--- src/rtl/seqmult_sched_sf_48_pkg.sv ---
// rtl/seqmult_sched_sf_48_pkg.sv - shared constants and FSM encoding for the 48 kHz L+R/L-R gain scheduler.
package seqmult_sched_sf_48_pkg;

  localparam int DEF_N     = 18;
  localparam int DEF_M     = 5;
  localparam int MIX_SHIFT = 3;
  localparam int OUT_SHIFT = 5;

  typedef enum logic [2:0] {
    ST_IDLE    = 3'd0,
    ST_START_S = 3'd1,
    ST_BUSY_S  = 3'd2,
    ST_DONE_S  = 3'd3,
    ST_START_D = 3'd4,
    ST_BUSY_D  = 3'd5,
    ST_DONE_D  = 3'd6,
    ST_UPDATE  = 3'd7
  } sched_state_e;

endpackage

--- src/rtl/seqmult_sched_sf_48_if.sv ---
// rtl/seqmult_sched_sf_48_if.sv - start/ready handshake to the shared sequential multiplier.
interface seqmult_sched_sf_48_if
  import seqmult_sched_sf_48_pkg::*;
#(
  parameter int N = DEF_N,
  parameter int M = DEF_M
);
  logic                    mult_start;
  logic signed [N-1:0]     mult_A;
  logic signed [M-1:0]     mult_B;
  logic                    mult_ready;
  logic signed [N+M-1:0]   mult_R;

  modport master (output mult_start, mult_A, mult_B, input mult_ready, mult_R);
  modport slave  (input mult_start, mult_A, mult_B, output mult_ready, mult_R);
endinterface

--- src/rtl/seqmult_sched_sf_48_mix.sv ---
// rtl/seqmult_sched_sf_48_mix.sv - sf48_mix: registered (L+R)<<3 and (L-R)<<3, wrapping in N bits.
module sf48_mix
  import seqmult_sched_sf_48_pkg::*;
#(
  parameter int N = DEF_N
) (
  input  logic                clock,
  input  logic                reset,
  input  logic                en,
  input  logic signed [N-1:0] left,
  input  logic signed [N-1:0] right,
  output logic signed [N-1:0] lpr,
  output logic signed [N-1:0] lmr
);
  logic signed [N-1:0] lpr_q, lpr_d, lmr_q, lmr_d;

  always_comb begin
    lpr_d = lpr_q;
    lmr_d = lmr_q;
    if (en) begin
      lpr_d = (left + right) <<< MIX_SHIFT;
      lmr_d = (left - right) <<< MIX_SHIFT;
    end
  end

  always_ff @(posedge clock) begin
    if (reset) begin
      lpr_q <= '0;
      lmr_q <= '0;
    end else begin
      lpr_q <= lpr_d;
      lmr_q <= lmr_d;
    end
  end

  assign lpr = lpr_q;
  assign lmr = lmr_q;
endmodule

--- src/rtl/seqmult_sched_sf_48.sv ---
// rtl/seqmult_sched_sf_48.sv - schedules L+R*Ks then L-R*Kd through one shared multiplier per 48 kHz strobe.
// Optional watchdog: MULT_TIMEOUT_EN.
module seqmult_sched_sf_48
  import seqmult_sched_sf_48_pkg::*;
#(
  parameter int N           = DEF_N,
  parameter int M           = DEF_M,
  parameter int TIMEOUT_CYC = 64
) (
  input  logic                  clock,
  input  logic                  reset,
  input  logic                  sample_en,
  input  logic signed [N-1:0]   LEFT,
  input  logic signed [N-1:0]   RIGHT,
  input  logic [3:0]            Ks,
  input  logic [3:0]            Kd,
  seqmult_sched_sf_48_if.master mif,
  output logic signed [N-1:0]   LI_in_LpR,
  output logic signed [N-1:0]   LI_in_LmR,
  output logic                  out_valid,
  output logic                  overrun,
  output logic                  timeout_err
);
  sched_state_e        state_q, state_d;
  logic [3:0]          ks_q, ks_d, kd_q, kd_d;
  logic signed [N-1:0] hold_s_q, hold_s_d, hold_d_q, hold_d_d;
  logic signed [N-1:0] lpr_out_q, lpr_out_d, lmr_out_q, lmr_out_d;
  logic                out_valid_q, out_valid_d, overrun_q, overrun_d;
  logic                capture, use_d;
  logic signed [N-1:0] lpr, lmr, prod_scaled;

  sf48_mix #(.N(N)) u_mix (
    .clock (clock),
    .reset (reset),
    .en    (capture),
    .left  (LEFT),
    .right (RIGHT),
    .lpr   (lpr),
    .lmr   (lmr)
  );

  assign prod_scaled = mif.mult_R[OUT_SHIFT +: N];
  assign use_d = (state_q == ST_START_D) || (state_q == ST_BUSY_D) || (state_q == ST_DONE_D);

  // Operands come straight from held registers, so A/B stay stable for the whole multiply.
  assign mif.mult_A = use_d ? lmr : lpr;
  assign mif.mult_B = use_d ? M'({1'b0, kd_q}) : M'({1'b0, ks_q});

`ifdef MULT_TIMEOUT_EN
  localparam int WD_W = $clog2(TIMEOUT_CYC + 1);
  logic [WD_W-1:0] wdog_q, wdog_d;
  logic            timeout_err_q, timeout_err_d;
`endif

  always_comb begin
    state_d        = state_q;
    ks_d           = ks_q;
    kd_d           = kd_q;
    hold_s_d       = hold_s_q;
    hold_d_d       = hold_d_q;
    lpr_out_d      = lpr_out_q;
    lmr_out_d      = lmr_out_q;
    out_valid_d    = 1'b0;
    overrun_d      = overrun_q;
    capture        = 1'b0;
    mif.mult_start = 1'b0;

    if (sample_en && state_q != ST_IDLE) overrun_d = 1'b1;

    unique case (state_q)
      ST_IDLE: if (sample_en) begin
        capture = 1'b1;
        ks_d    = Ks;
        kd_d    = Kd;
        state_d = ST_START_S;
      end
      ST_START_S: if (mif.mult_ready) begin
        mif.mult_start = 1'b1;
        state_d        = ST_BUSY_S;
      end
      ST_BUSY_S:  if (!mif.mult_ready) state_d = ST_DONE_S;
      ST_DONE_S: if (mif.mult_ready) begin
        hold_s_d = prod_scaled;
        state_d  = ST_START_D;
      end
      ST_START_D: if (mif.mult_ready) begin
        mif.mult_start = 1'b1;
        state_d        = ST_BUSY_D;
      end
      ST_BUSY_D:  if (!mif.mult_ready) state_d = ST_DONE_D;
      ST_DONE_D: if (mif.mult_ready) begin
        hold_d_d = prod_scaled;
        state_d  = ST_UPDATE;
      end
      ST_UPDATE: begin
        lpr_out_d   = hold_s_q;
        lmr_out_d   = hold_d_q;
        out_valid_d = 1'b1;
        state_d     = ST_IDLE;
      end
      default: state_d = ST_IDLE;
    endcase

`ifdef MULT_TIMEOUT_EN
    wdog_d        = '0;
    timeout_err_d = timeout_err_q;
    if ((state_q == ST_BUSY_S || state_q == ST_DONE_S || state_q == ST_BUSY_D || state_q == ST_DONE_D)
        && !((state_q == ST_DONE_S || state_q == ST_DONE_D) && mif.mult_ready)) begin
      wdog_d = wdog_q + WD_W'(1);
      if (wdog_q >= WD_W'(TIMEOUT_CYC - 1)) begin
        state_d       = ST_IDLE;
        timeout_err_d = 1'b1;
        wdog_d        = '0;
      end
    end
`endif
  end

  always_ff @(posedge clock) begin
    if (reset) begin
      state_q     <= ST_IDLE;
      ks_q        <= '0;
      kd_q        <= '0;
      hold_s_q    <= '0;
      hold_d_q    <= '0;
      lpr_out_q   <= '0;
      lmr_out_q   <= '0;
      out_valid_q <= 1'b0;
      overrun_q   <= 1'b0;
    end else begin
      state_q     <= state_d;
      ks_q        <= ks_d;
      kd_q        <= kd_d;
      hold_s_q    <= hold_s_d;
      hold_d_q    <= hold_d_d;
      lpr_out_q   <= lpr_out_d;
      lmr_out_q   <= lmr_out_d;
      out_valid_q <= out_valid_d;
      overrun_q   <= overrun_d;
    end
  end

`ifdef MULT_TIMEOUT_EN
  always_ff @(posedge clock) begin
    if (reset) begin
      wdog_q        <= '0;
      timeout_err_q <= 1'b0;
    end else begin
      wdog_q        <= wdog_d;
      timeout_err_q <= timeout_err_d;
    end
  end
  assign timeout_err = timeout_err_q;
`else
  assign timeout_err = 1'b0;
`endif

  assign LI_in_LpR = lpr_out_q;
  assign LI_in_LmR = lmr_out_q;
  assign out_valid = out_valid_q;
  assign overrun   = overrun_q;
endmodule

--- src/flat_wrapper.sv ---
// flat-port wrapper written by rule: the top's interface ports become plain ports
module seqmult_sched_sf_48_flat import seqmult_sched_sf_48_pkg::*;
#(
  parameter int N           = DEF_N,
  parameter int M           = DEF_M,
  parameter int TIMEOUT_CYC = 64
)
  (clock, reset, sample_en, LEFT, RIGHT, Ks, Kd, LI_in_LpR, LI_in_LmR, out_valid, overrun, timeout_err, mif_mult_start, mif_mult_A, mif_mult_B, mif_mult_ready, mif_mult_R);
  seqmult_sched_sf_48_if #(.N(N), .M(M)) mif_i ();
  input  logic clock;
  input  logic reset;
  input  logic sample_en;
  input  logic signed [N-1:0] LEFT;
  input  logic signed [N-1:0] RIGHT;
  input  logic [3:0] Ks;
  input  logic [3:0] Kd;
  output logic signed [N-1:0] LI_in_LpR;
  output logic signed [N-1:0] LI_in_LmR;
  output logic out_valid;
  output logic overrun;
  output logic timeout_err;
  output wire logic [$bits(mif_i.mult_start)-1:0] mif_mult_start;
  output wire logic [$bits(mif_i.mult_A)-1:0] mif_mult_A;
  output wire logic [$bits(mif_i.mult_B)-1:0] mif_mult_B;
  input wire logic [$bits(mif_i.mult_ready)-1:0] mif_mult_ready;
  input wire logic [$bits(mif_i.mult_R)-1:0] mif_mult_R;
  assign mif_mult_start = mif_i.mult_start;
  assign mif_mult_A = mif_i.mult_A;
  assign mif_mult_B = mif_i.mult_B;
  assign mif_i.mult_ready = mif_mult_ready;
  assign mif_i.mult_R = mif_mult_R;
  seqmult_sched_sf_48 #(.N(N), .M(M), .TIMEOUT_CYC(TIMEOUT_CYC)) u_core (.clock(clock), .reset(reset), .sample_en(sample_en), .LEFT(LEFT), .RIGHT(RIGHT), .Ks(Ks), .Kd(Kd), .mif(mif_i), .LI_in_LpR(LI_in_LpR), .LI_in_LmR(LI_in_LmR), .out_valid(out_valid), .overrun(overrun), .timeout_err(timeout_err));
endmodule
--- config.mk ---
export PLATFORM = asap7
export DESIGN_NAME = seqmult_sched_sf_48_flat
export DESIGN_NICKNAME = d
export VERILOG_FILES = /design/src/rtl/seqmult_sched_sf_48_pkg.sv /design/src/rtl/seqmult_sched_sf_48_if.sv /design/src/rtl/seqmult_sched_sf_48_mix.sv /design/src/rtl/seqmult_sched_sf_48.sv /design/src/flat_wrapper.sv
export SDC_FILE = /design/constraint.sdc
export NUM_CORES = 1
export LEC_CHECK = 0
export ABC_AREA = 1
export BUFFER_PORTS_ARGS = -buffer_cell BUFx2_ASAP7_75t_R
export CORE_MARGIN = 1
export CORE_UTILIZATION = 40
export CORNER = TC
export DETAILED_ROUTE_END_ITERATION = 7
export HOLD_SLACK_MARGIN = 2.0
export SLEW_MARGIN = 10
export SYNTH_ARGS = -nofsm -noshare
export SYNTH_HDL_FRONTEND = slang
export SYNTH_SLANG_ARGS = --single-unit
--- constraint.sdc ---
# times in ps, capacitances in fF
create_clock -name clock -period 270 [get_ports clock]
set_input_delay 27 -clock clock [delete_from_list [all_inputs] [get_ports clock]]
set_output_delay 27 -clock clock [all_outputs]
set_load 5 [all_outputs]
==> run summary, run 1 <==
IO Pins -> 134
CP cell instances -> NOR2x1, INVx2, BUFx6f, AO21x1, OAI21x1, BUFx3
IO Port Bufs -> 117
Sw Share -> 32.02%
first-pass GRT wire length -> 3.127 mm
max capacitance violation total -> 0
fin area -> 118.3 um^2
Synth Register Bits -> 114
Post-Syn Instances -> 800
vias per inst -> 6.264
DR pass1 iterations -> 3
post-place setup slack -> 4.637 ps
Worst Path Required -> 243 ps
Worst-path clk slew -> 14 ps
CTS root buf -> BUFx4
Hold WC Path Type -> in2reg
WL per Instance -> 1.781 um
switching power -> 622.6 uW
final hold violations -> 0
final antenna-violating net count -> 0
post-synth top area share -> 34.09%
GPL Wtd Cong -> 0.5282
top cell type by total area after synthesis -> DFFHQNx1
Slew Limit Fails -> 0
Starting Density -> 40.75%
FMAX -> 3321 MHz
footprint of the multi-input gates -> 53.44 um^2
Gate power share -> 32.7%
Fillers -> 1,301
Die Ht -> 17.61 um
largest net degree at the start of global routing -> 46
# nets final -> 1,035
placed cell areas -> 107.7 um^2
Yosys warnings -> 1
startpoint class of the critical path -> register
CTS Sinks -> 114
Slew headroom -> 72.78%
Post-Layout Cell Count -> 1,089
Vias -> 6,821
CP endpoint kind -> output port
H-Tree Level Count -> 4
worst IR drop on VDD -> 6.501 mV
outcome -> complete, but fails checks
distinct cell type count of the synthesized netlist -> 33
flip-flop and latch area -> 33.26 um^2
drt drc -> 0
number of buffers created by CTS -> 17
TritonCTS clock tree -> built
RSZ-0062 raised after global routing -> true
core area -> 239.3 um^2
synthesized cell area -> 97.53 um^2
num rows -> 57
CTS Buffer Depth -> 2
Final Util -> 49.41%
clock latency on the worst-skew pair -> 82 ps
Post-Syn Area per Cell -> 0.1219 um^2
power per cell area -> 16,440 mW/mm^2
Pleak -> 104.9 nW
fraction of layout cells with a size suffix above 1 -> 35.59%
fin crit share -> 111.5%
# setup viols final -> 19
grt ovf -> 0
Clk network pwr share -> 33.5%
Main synth FF type -> DFFHQNx1
wirelength, routed -> 1.940 mm
Worst Path Max Fanout -> 9
Clock Skews -> 4.200 ps
Synth area leaders -> DFFHQNx1 (34%), AOI21x1 (8.7%), NAND2x1 (8.4%)
Flop pwr share -> 33.8%
failing checks -> negative setup slack
vias in the first global route -> 6,537
Area growth syn-to-layout -> 21.26%
Slowest cell on crit path -> DFFHQNx1
Antenna Cells -> 0
Global Route Usage Sum -> 7.868%
DIE AREA -> 310.3 um^2
worst slew pin tran -> 87.10 ps
Die Width -> 17.61 um
critical path class -> reg2out
WP data arrival -> 274 ps
min Tclk post-route -> 301.1 ps
DR iter-0 viols -> 111
sequential fraction of the synthesis area -> 34.09%
worst setup margin -> -31.09 ps
Post-synth ARST share -> 0%
setup_tns -> -541.6 ps
Internal -> 1.322 mW
placed cells -> 1,005
CP max stage delay -> 64 ps
post-DP HPWL -> 1.501 mm
## flip-flops by register name, indices dropped and copies added (netlist names)
signal and count:
u_core.overrun 1, u_core.LI_in_LpR 18, u_core.kd_q 4, u_core.out_valid 1, u_core.u_mix.lmr 14, u_core.hold_d_q 18
u_core.hold_s_q 18, u_core.u_mix.lpr 15, u_core.ks_q 4, u_core.LI_in_LmR 18, u_core.state_q 3
## layout make-up
| cell class | count | area share [%] |
|---|---|---|
| clock buffer | 25 | 4.549 |
| clock inverter | 7 | 0.5178 |
| inverter | 149 | 5.610 |
| multi-input combinational | 486 | 45.19 |
| sequential | 114 | 28.12 |
| tap | 114 | 2.811 |
| tie | 5 | 0.1849 |
| timing repair buffer | 189 | 13.02 |
## per-stage QoR
stage | hold WS, ps | power, mW
after floorplan | 46.40 | 1.171
final | 5.617 | 1.945
after detailed placement | 53.19 | 1.261
after global routing | 2.232 | 2.008
after CTS | 2.294 | 1.952
after global placement | 52.73 | 1.259
## kinds of logic (layout without fill, tap and decap cells)
kind of cell / count (synthesis) / after routing / share of synthesized area (%)
other: 1 / 5 / 0.04485
AOI/OAI and AO/OA: 272 / 272 / 31.54
xor gates and xnor gates: 37 / 37 / 6.115
buffers and inverters: 199 / 370 / 11.14
adders and majority gates: 2 / 2 / 0.4186
DFF: 114 / 114 / 34.09
and+or+nand+nor: 175 / 175 / 16.65
## what timing repair did
item,4_1_cts,5_1_grt
gates cloned,1,0
hold buffers,38,2
resized for setup,29,2
pin swaps,3,2
setup endpoints to repair,19,21
setup buffers,10,1
hold endpoints to repair,42,3
## Yosys cell counts, types with 2 or more instances
master	n
NAND2x2	3
XNOR2x1	2
NAND2x1	94
AOI21x1	73
BUFx6f	7
AO22x1	36
OR2x2	5
OA211x2	47
INVx1	145
BUFx3	6
DFFHQNx1	114
AND2x2	11
NOR2x1	45
AND2x4	3
AOI22x1	3
OA21x2	8
BUFx2	36
NOR3x1	2
INVx2	4
OAI21x1	53
NOR2x2	4
AO21x1	51
XOR2x2	26
AND3x1	4
XNOR2x2	9
FAx1	2
## power by group through the flow
stage,logic (mW),registers [mW],clock network (mW)
5_1_grt,0.671,0.659,0.677
3_5_place_dp,0.588,0.672,0
6_report,0.636,0.657,0.652
4_1_cts,0.636,0.657,0.659
2_1_floorplan,0.503,0.668,0
3_3_place_gp,0.587,0.672,0
## metal layers
metal  up-vias  routed length [um]  global-route usage, %
M7           -                   0                      0
M6           0                   0                      0
M3         234                 976                  16.25
M2        3624                 786                  17.62
M5           0                  55                  2.209
M1        2893                   -                      -
M4          70                 122                  2.199
## path summary, 6_finish.rpt
kind / to / startpoint / slack (ps) / cells after the start
max reg2reg: u_core.hold_d_q[3]$_SDFFE_PP0P_ / u_core.state_q[2]$_SDFFE_PP0P_ / 8 / 7
max: mif_mult_A[17] / u_core.state_q[0]$_SDFFE_PP0P_ / -31 / 6
min reg2reg: u_core.u_mix.lpr[4]$_SDFFE_PP0P_ / u_core.u_mix.lpr[4]$_SDFFE_PP0P_ / 53 / 1
min: u_core.u_mix.lmr[16]$_SDFFE_PP0P_ / LEFT[13] / 6 / 4
## worst max-delay path: cells and delay by family, from the launching register on
family / cells / cell delay, ps
buffers and inverters: 3 / 66
flip-flops: 1 / 64
AO/OA/AOI/OAI: 2 / 35
AND/OR/NAND/NOR: 1 / 25
## cells in the final DEF (no fill, tap or decap), types with 2 or more instances in the layout
| master | n |
|---|---|
| AND2x2 | 11 |
| AND2x4 | 3 |
| AND3x1 | 4 |
| AO21x1 | 51 |
| AO22x1 | 36 |
| AOI21x1 | 73 |
| AOI22x1 | 3 |
| BUFx10 | 21 |
| BUFx2 | 138 |
| BUFx24 | 2 |
| BUFx3 | 38 |
| BUFx6f | 12 |
| DFFHQNx1 | 113 |
| FAx1 | 2 |
| INVx1 | 142 |
| INVx2 | 6 |
| INVx3 | 5 |
| INVx5 | 2 |
| NAND2x1 | 94 |
| NAND2x2 | 3 |
| NOR2x1 | 44 |
| NOR2x2 | 5 |
| NOR3x1 | 2 |
| OA211x2 | 47 |
| OA21x2 | 8 |
| OAI21x1 | 53 |
| OR2x2 | 5 |
| TIELOx1 | 5 |
| XNOR2x1 | 2 |
| XNOR2x2 | 9 |
| XOR2x2 | 26 |
Power figures use the tool's default switching activity.
==> inputs of run 2 (changes only) <==
--- a/config.mk
+++ b/config.mk
@@ -5,13 +5,14 @@
 export SDC_FILE = /design/constraint.sdc
 export NUM_CORES = 1
 export LEC_CHECK = 0
-export ABC_AREA = 1
+export ABC_AREA = 0
 export BUFFER_PORTS_ARGS = -buffer_cell BUFx2_ASAP7_75t_R
 export CORE_MARGIN = 1
 export CORE_UTILIZATION = 40
 export CORNER = TC
 export DETAILED_ROUTE_END_ITERATION = 7
 export HOLD_SLACK_MARGIN = 2.0
+export PLACE_DENSITY = 0.73
 export SLEW_MARGIN = 10
 export SYNTH_ARGS = -nofsm -noshare
 export SYNTH_HDL_FRONTEND = slang
==> run 2 against run 1 <==
  * The run still ends with negative setup slack unresolved
  * Utilization grew 2.7 points
  * Via count down 2.4%
  * Final cell count is 7.7% lower
  * Worst setup slack worse by 1.3 ps
  * Cell area down 2.4%
  * Worst hold slack worse by 1.7 ps
  * Area after synthesis down 8.2%
  * Combinational power decreased by 44%
  * Sequential share of layout area increased by 0.68 points
  * Global-route usage decreased by 0.28 points
  * Maximum frequency is 0.44% lower
  * Sequential power fell by 14%
  * Largest cell class unchanged
==> run summary, run 2 <==
critical path's top delay family -> simple AND/OR/NAND/NOR gates
Slowest cell on crit path -> DFFHQNx1
min Tclk post-route -> 302.4 ps
M3 Routed Length -> 855 um
Synth area leaders -> DFFHQNx1 (37%), OA211x2 (9.1%), NAND2x1 (6.9%)
# nets final -> 955
distinct cell type count of the synthesized netlist -> 42
crit path buf inv count -> 2
Die Width -> 16.96 um
Internal -> 1.107 mW
Post-Syn Area per Cell -> 0.1332 um^2
Global Route Usage Sum -> 7.589%
M4 WL -> 195 um
IO Pins -> 134
Clk network pwr share -> 40.7%
CP most frequent cell -> NOR2x1
critical path class -> reg2out
IO Port Bufs -> 117
placed cell areas -> 102.7 um^2
H-Tree Level Count -> 4
vias in the first global route -> 6,296
post-synth top area share -> 37.14%
Slew Limit Fails -> 0
Die Ht -> 16.96 um
startpoint class of the critical path -> register
WL per Instance -> 1.802 um
core area -> 221.3 um^2
CTS Sinks -> 114
Flop pwr share -> 36.2%
GPL Wtd Cong -> 0.5245
max capacitance violation total -> 0
clock latency on the worst-skew pair -> 81 ps
vias per inst -> 6.627
worst setup margin -> -32.42 ps
Tot Pwr -> 1.556 mW
DIE AREA -> 287.6 um^2
Slew headroom -> 76.47%
num rows -> 55
number of buffers created by CTS -> 17
Main synth FF type -> DFFHQNx1
Sw Share -> 28.83%
sequential fraction of the synthesis area -> 37.14%
final hold violations -> 0
grt ovf -> 0
DR iter-0 viols -> 157
Vias -> 6,660
Post-synth ARST share -> 0%
Worst Path Required -> 243 ps
Clock Skews -> 4.755 ps
# setup viols final -> 19
placed cells -> 906
CTS Buffer Depth -> 2
CP endpoint kind -> output port
WP data arrival -> 275 ps
synthesized cell area -> 89.51 um^2
largest net degree at the start of global routing -> 38
outcome -> complete, but fails checks
TritonCTS clock tree -> built
drt drc -> 0
fin area -> 115.4 um^2
WL M2 -> 708 um
Post-Layout Cell Count -> 1,005
fraction of layout cells with a size suffix above 1 -> 52.07%
worst hold slack -> 3.963 ps
RSZ-0062 raised after global routing -> true
top cell type by total area after synthesis -> DFFHQNx1
most common cell in the synthesized netlist -> DFFHQNx1
most common cell after layout, fill and taps aside -> BUFx2
failing checks -> negative setup slack
Post-synth top cells -> DFFHQNx1 (114), INVx1 (74), NAND2x1 (71)
Gate power share -> 23.1%
fin crit share -> 112.0%
Starting Density -> 40.44%
Antenna Cells -> 0
CTS root buf -> BUFx4
Final Util -> 52.14%
first-pass GRT wire length -> 2.895 mm
CP max stage delay -> 57 ps
Worst-path clk slew -> 15 ps
Yosys warnings -> 1
Worst Path Max Fanout -> 16
worst slew pin tran -> 75.31 ps
Post-Syn Instances -> 672
final antenna-violating net count -> 0
DR top layer -> M5
Area growth syn-to-layout -> 28.93%
Fillers -> 1,069
worst IR drop on VDD -> 6.095 mV
CP cell instances -> NOR2x1, NOR2x1, BUFx6f, AND2x2, AOI21x1, BUFx3
switching power -> 448.5 uW
Hold WC Path Type -> in2reg
power per cell area -> 13,480 mW/mm^2
Synth Register Bits -> 114
post-DP HPWL -> 1.304 mm
wirelength, routed -> 1.811 mm
most frequent cells in the layout -> BUFx2 (154), DFFHQNx1 (114), INVx1 (72), OA211x2 (70), NAND2x1 (68)
FMAX -> 3307 MHz
Pleak -> 107.5 nW
DR pass1 iterations -> 4
[run 2: cell count changes after synthesis, sizes merged, moves of 14 or more]
cell	previous run	this run
INV	149	75
OAI21	53	2
AOI21	73	28
OAI22	1	36
AO22	36	4
AND2	14	43
AO21	51	23
NOR2	49	21
NAND2	97	72
OA211	47	70
MAJ	0	16
OR3	1	16
AND3	5	19
[run 2: final timing paths]
kind | from | endpoint | slack, ps | cells past startpoint
max | u_core.state_q[1]$_SDFFE_PP0P_ | mif_mult_A[4] | -32 | 6
max reg2reg | u_core.state_q[1]$_SDFFE_PP0P_ | u_core.u_mix.lpr[15]$_SDFFE_PP0P_ | 1 | 6
min reg2reg | u_core.hold_d_q[1]$_SDFFE_PP0P_ | u_core.LI_in_LmR[1]$_SDFFE_PP0P_ | 50 | 1
min | LEFT[14] | u_core.u_mix.lpr[17]$_SDFFE_PP0P_ | 4 | 4
[run 2: layer usage]
metal  track usage (%)  vias up
M5               1.966        0
M2               17.84     3547
M6                   0        0
M7                   0        -
M1                   -     2712
M3               14.69      347
M4               2.612       54
[run 2: layout make-up]
| cell class | count | area [um^2] | area share (%) |
|---|---|---|---|
| inverter | 75 | 3.324 | 2.881 |
| clock buffer | 20 | 4.447 | 3.853 |
| tie | 5 | 0.2187 | 0.1895 |
| multi-input combinational | 434 | 49.34 | 42.75 |
| timing repair buffer | 235 | 19.68 | 17.06 |
| tap | 110 | 3.208 | 2.780 |
| sequential | 114 | 33.24 | 28.81 |
| clock inverter | 12 | 1.939 | 1.680 |
[run 2: metrics by stage]
| step | worst slack, ps | setup TNS (ps) |
|---|---|---|
| 2_1_floorplan | -3.431 | -6.051 |
| 3_3_place_gp | -32.15 | -204.6 |
| 3_5_place_dp | -34.34 | -238.3 |
| 4_1_cts | -33.37 | -545.6 |
| 5_1_grt | -45.39 | -783.4 |
| 6_report | -32.42 | -535.7 |
[run 2: power groups by stage]
stage               combinational, mW  sequential, mW  clock (mW)
floorplan                       0.255           0.576           0
global placement                0.330           0.579           0
detailed placement              0.331           0.580           0
CTS                             0.357           0.564       0.637
global route                    0.376           0.564       0.656
finish                          0.359           0.563       0.633
[run 2: cells by family (layout without fill, tap and decap cells)]
| logic type | after synthesis | count (layout) | share of synthesized area, % |
|---|---|---|---|
| XOR/XNOR | 36 | 36 | 6.499 |
| adder cells (fa/ha/maj) | 18 | 18 | 2.851 |
| flip-flops | 114 | 114 | 37.14 |
| AND/OR/NAND/NOR | 186 | 186 | 18.46 |
| AO/OA/AOI/OAI | 194 | 194 | 27.02 |
| buffers and inverters | 123 | 342 | 7.982 |
| other | 1 | 5 | 0.04887 |
[run 2: worst min-delay path, stage by stage]
cell,delay [ps]
BUFx2,14
XOR2x2,29
NOR2x1,12
AOI211x1,17
[run 2: repair_timing]
action / 4_1_cts / 5_1_grt
resized for setup: 27 / 18
cloned: 0 / 3
endpoints found under the setup margin: 19 / 39
pin swaps: 0 / 3
hold endpoints to repair: 48 / 0
hold buffers: 56 / 0
setup buffers: 6 / 2
==> inputs of run 3 (changes only) <==
--- a/config.mk
+++ b/config.mk
@@ -12,7 +12,7 @@
 export CORNER = TC
 export DETAILED_ROUTE_END_ITERATION = 7
 export HOLD_SLACK_MARGIN = 2.0
-export PLACE_DENSITY = 0.73
+export PLACE_DENSITY_LB_ADDON = 0.1
 export SLEW_MARGIN = 10
 export SYNTH_ARGS = -nofsm -noshare
 export SYNTH_HDL_FRONTEND = slang
==> run 3 against run 2 <==
  * Sequential share of layout area grew 0.41 points
  * The run still ends with negative setup slack unresolved
  * Non-clock buffer count down 3
  * Largest power group unchanged
  * Global-route usage up 0.33 points
  * Final cell count decreased by 0.30%
  * Clock-buffer cell count rose by 7
==> run summary, run 3 (synthesis results as in run 2) <==
Sw Share -> 26.80%
IO Pins -> 134
DR pass1 iterations -> 4
first-pass GRT wire length -> 2.997 mm
crit path buf inv count -> 2
power per cell area -> 13,280 mW/mm^2
fin crit share -> 113.5%
most frequent cells in the layout -> BUFx2 (161), DFFHQNx1 (114), INVx1 (73), OA211x2 (70), NAND2x1 (69)
M4 WL -> 119 um
Gate power share -> 24.1%
outcome -> complete, but fails checks
Hold WC Path Type -> in2reg
worst IR drop on VDD -> 4.517 mV
Fillers -> 1,192
most common cell after layout, fill and taps aside -> BUFx2
WP data arrival -> 279 ps
worst hold slack -> 6.635 ps
TritonCTS clock tree -> built
placed cells -> 907
M3 global-route usage -> 16.04%
Starting Density -> 40.44%
CP endpoint kind -> output port
WL per Instance -> 1.846 um
WL M2 -> 744 um
critical path class -> reg2out
number of buffers created by CTS -> 17
Global Route Usage Sum -> 7.914%
Die Ht -> 16.96 um
CP most frequent cell -> NOR2x1
min Tclk post-route -> 306.3 ps
CTS Buffer Depth -> 2
vias in the first global route -> 6,495
worst r2r path cells -> 6
Worst Path Required -> 243 ps
RSZ-0062 raised after global routing -> true
RR Endpoint -> u_core.u_mix.lpr[15]$_SDFFE_PP0P_
setup_tns -> -581.0 ps
Antenna Cells -> 0
Post-Layout Cell Count -> 1,002
post-DP HPWL -> 1.375 mm
critical path's top delay family -> simple AND/OR/NAND/NOR gates
core area -> 221.3 um^2
Slowest cell on crit path -> DFFHQNx1
worst setup margin -> -36.35 ps
fin area -> 113.8 um^2
R2R Setup Slk -> 8 ps
Worst Path Max Fanout -> 17
Die Width -> 16.96 um
startpoint class of the critical path -> register
grt peak-use layer -> M2
Slew Limit Fails -> 0
largest net degree at the start of global routing -> 41
Flop pwr share -> 37.4%
CP cell instances -> NOR2x1, NOR2x1, BUFx6f, AND2x2, AOI21x1, BUFx3
M4 usage -> 2.337%
Area growth syn-to-layout -> 27.12%
M3 Routed Length -> 918 um
DR iter-0 viols -> 137
clock latency on the worst-skew pair -> 82 ps
GR Util M2 -> 17.64%
DIE AREA -> 287.6 um^2
# nets final -> 952
vias per inst -> 6.572
CP max stage delay -> 58 ps
max capacitance violation total -> 0
reg2reg start -> u_core.state_q[1]$_SDFFE_PP0P_
Worst-path clk slew -> 14 ps
hold path cells -> 4
Slew headroom -> 71.59%
placed cell areas -> 102.8 um^2
CTS root buf -> BUFx4
# setup viols final -> 19
CTS Sinks -> 114
Internal -> 1.106 mW
GPL Wtd Cong -> 0.5339
IO Port Bufs -> 117
failing checks -> negative setup slack
hold_sp -> reset
grt ovf -> 0
drt drc -> 0
wirelength, routed -> 1.850 mm
Pleak -> 104.6 nW
fraction of layout cells with a size suffix above 1 -> 51.57%
num rows -> 55
switching power -> 404.9 uW
H-Tree Level Count -> 4
final hold violations -> 0
Clk network pwr share -> 38.5%
Clock Skews -> 5.692 ps
final antenna-violating net count -> 0
Vias -> 6,585
FMAX -> 3264 MHz
Hold EP -> u_core.state_q[1]$_SDFFE_PP0P_
worst slew pin tran -> 90.91 ps
-- run 3: changes by cell type in the layout (fill, tap and decap cells not counted), moves of 2 or more --
cell          change
BUFx3             +3
BUFx6f            -7
INVx5             -4
INVx6             -2
BUFx2             +7
INVx3             +2
CKINVDCx5p33      -2
-- run 3: layer usage --
metal	vias to the layer above	share of wire, %
M7	-	0
M6	0	0
M5	0	3.7
M4	73	6.4
M3	265	50
M2	3542	40
M1	2705	-
-- run 3: stage by stage --
stage / setup WS (ps) / total power, mW / utilization [%]
detailed placement: -34.23 / 0.9141 / 46.46
finish: -36.35 / 1.511 / 51.41
global route: -49.95 / 1.554 / 51.41
floorplan: -3.431 / 0.8316 / -
global placement: -31.81 / 0.9120 / 46.46
CTS: -39.45 / 1.514 / 51.07
-- run 3: layout make-up --
class	instances	area (um^2)	area share (%)
tap	110	3.208	2.819
inverter	75	3.310	2.909
clock inverter	5	0.4520	0.3972
multi-input combinational	434	49.46	43.47
timing repair buffer	232	19.04	16.74
tie	5	0.2187	0.1922
sequential	114	33.24	29.22
clock buffer	27	4.855	4.267
-- run 3: tightest hold or removal path, stage by stage --
cell    delay (ps)
BUFx2           13
BUFx2           18
INVx2           20
OA21x2          24
-- run 3: power groups by stage --
stage          clock network, mW  logic (mW)  registers (mW)
6_report                   0.582       0.364           0.565
5_1_grt                    0.608       0.381           0.565
4_1_cts                    0.590       0.359           0.565
3_5_place_dp                   0       0.334           0.580
3_3_place_gp                   0       0.332           0.580
2_1_floorplan                  0       0.255           0.576
-- run 3: worst max path at each step --
stage                                         from                                end  depth (start not counted)
CTS                 u_core.state_q[1]$_SDFFE_PP0P_                     mif_mult_A[11]                          6
finish              u_core.state_q[1]$_SDFFE_PP0P_                     mif_mult_A[11]                          6
detailed placement                         LEFT[0]  u_core.u_mix.lpr[15]$_SDFFE_PP0P_                          9
floorplan                                  LEFT[0]  u_core.u_mix.lpr[15]$_SDFFE_PP0P_                          8
global route        u_core.state_q[1]$_SDFFE_PP0P_                     mif_mult_A[11]                          6
global placement                           LEFT[0]  u_core.u_mix.lpr[15]$_SDFFE_PP0P_                          9
-- run 3: repair_timing --
| item | 4_1_cts | 5_1_grt |
|---|---|---|
| resized for setup | 27 | 5 |
| hold buffers | 55 | 2 |
| cloned | 0 | 1 |
| hold endpoints to repair | 50 | 1 |
| setup endpoints to repair | 19 | 33 |
| pin swaps | 2 | 0 |
| setup buffers | 3 | 2 |
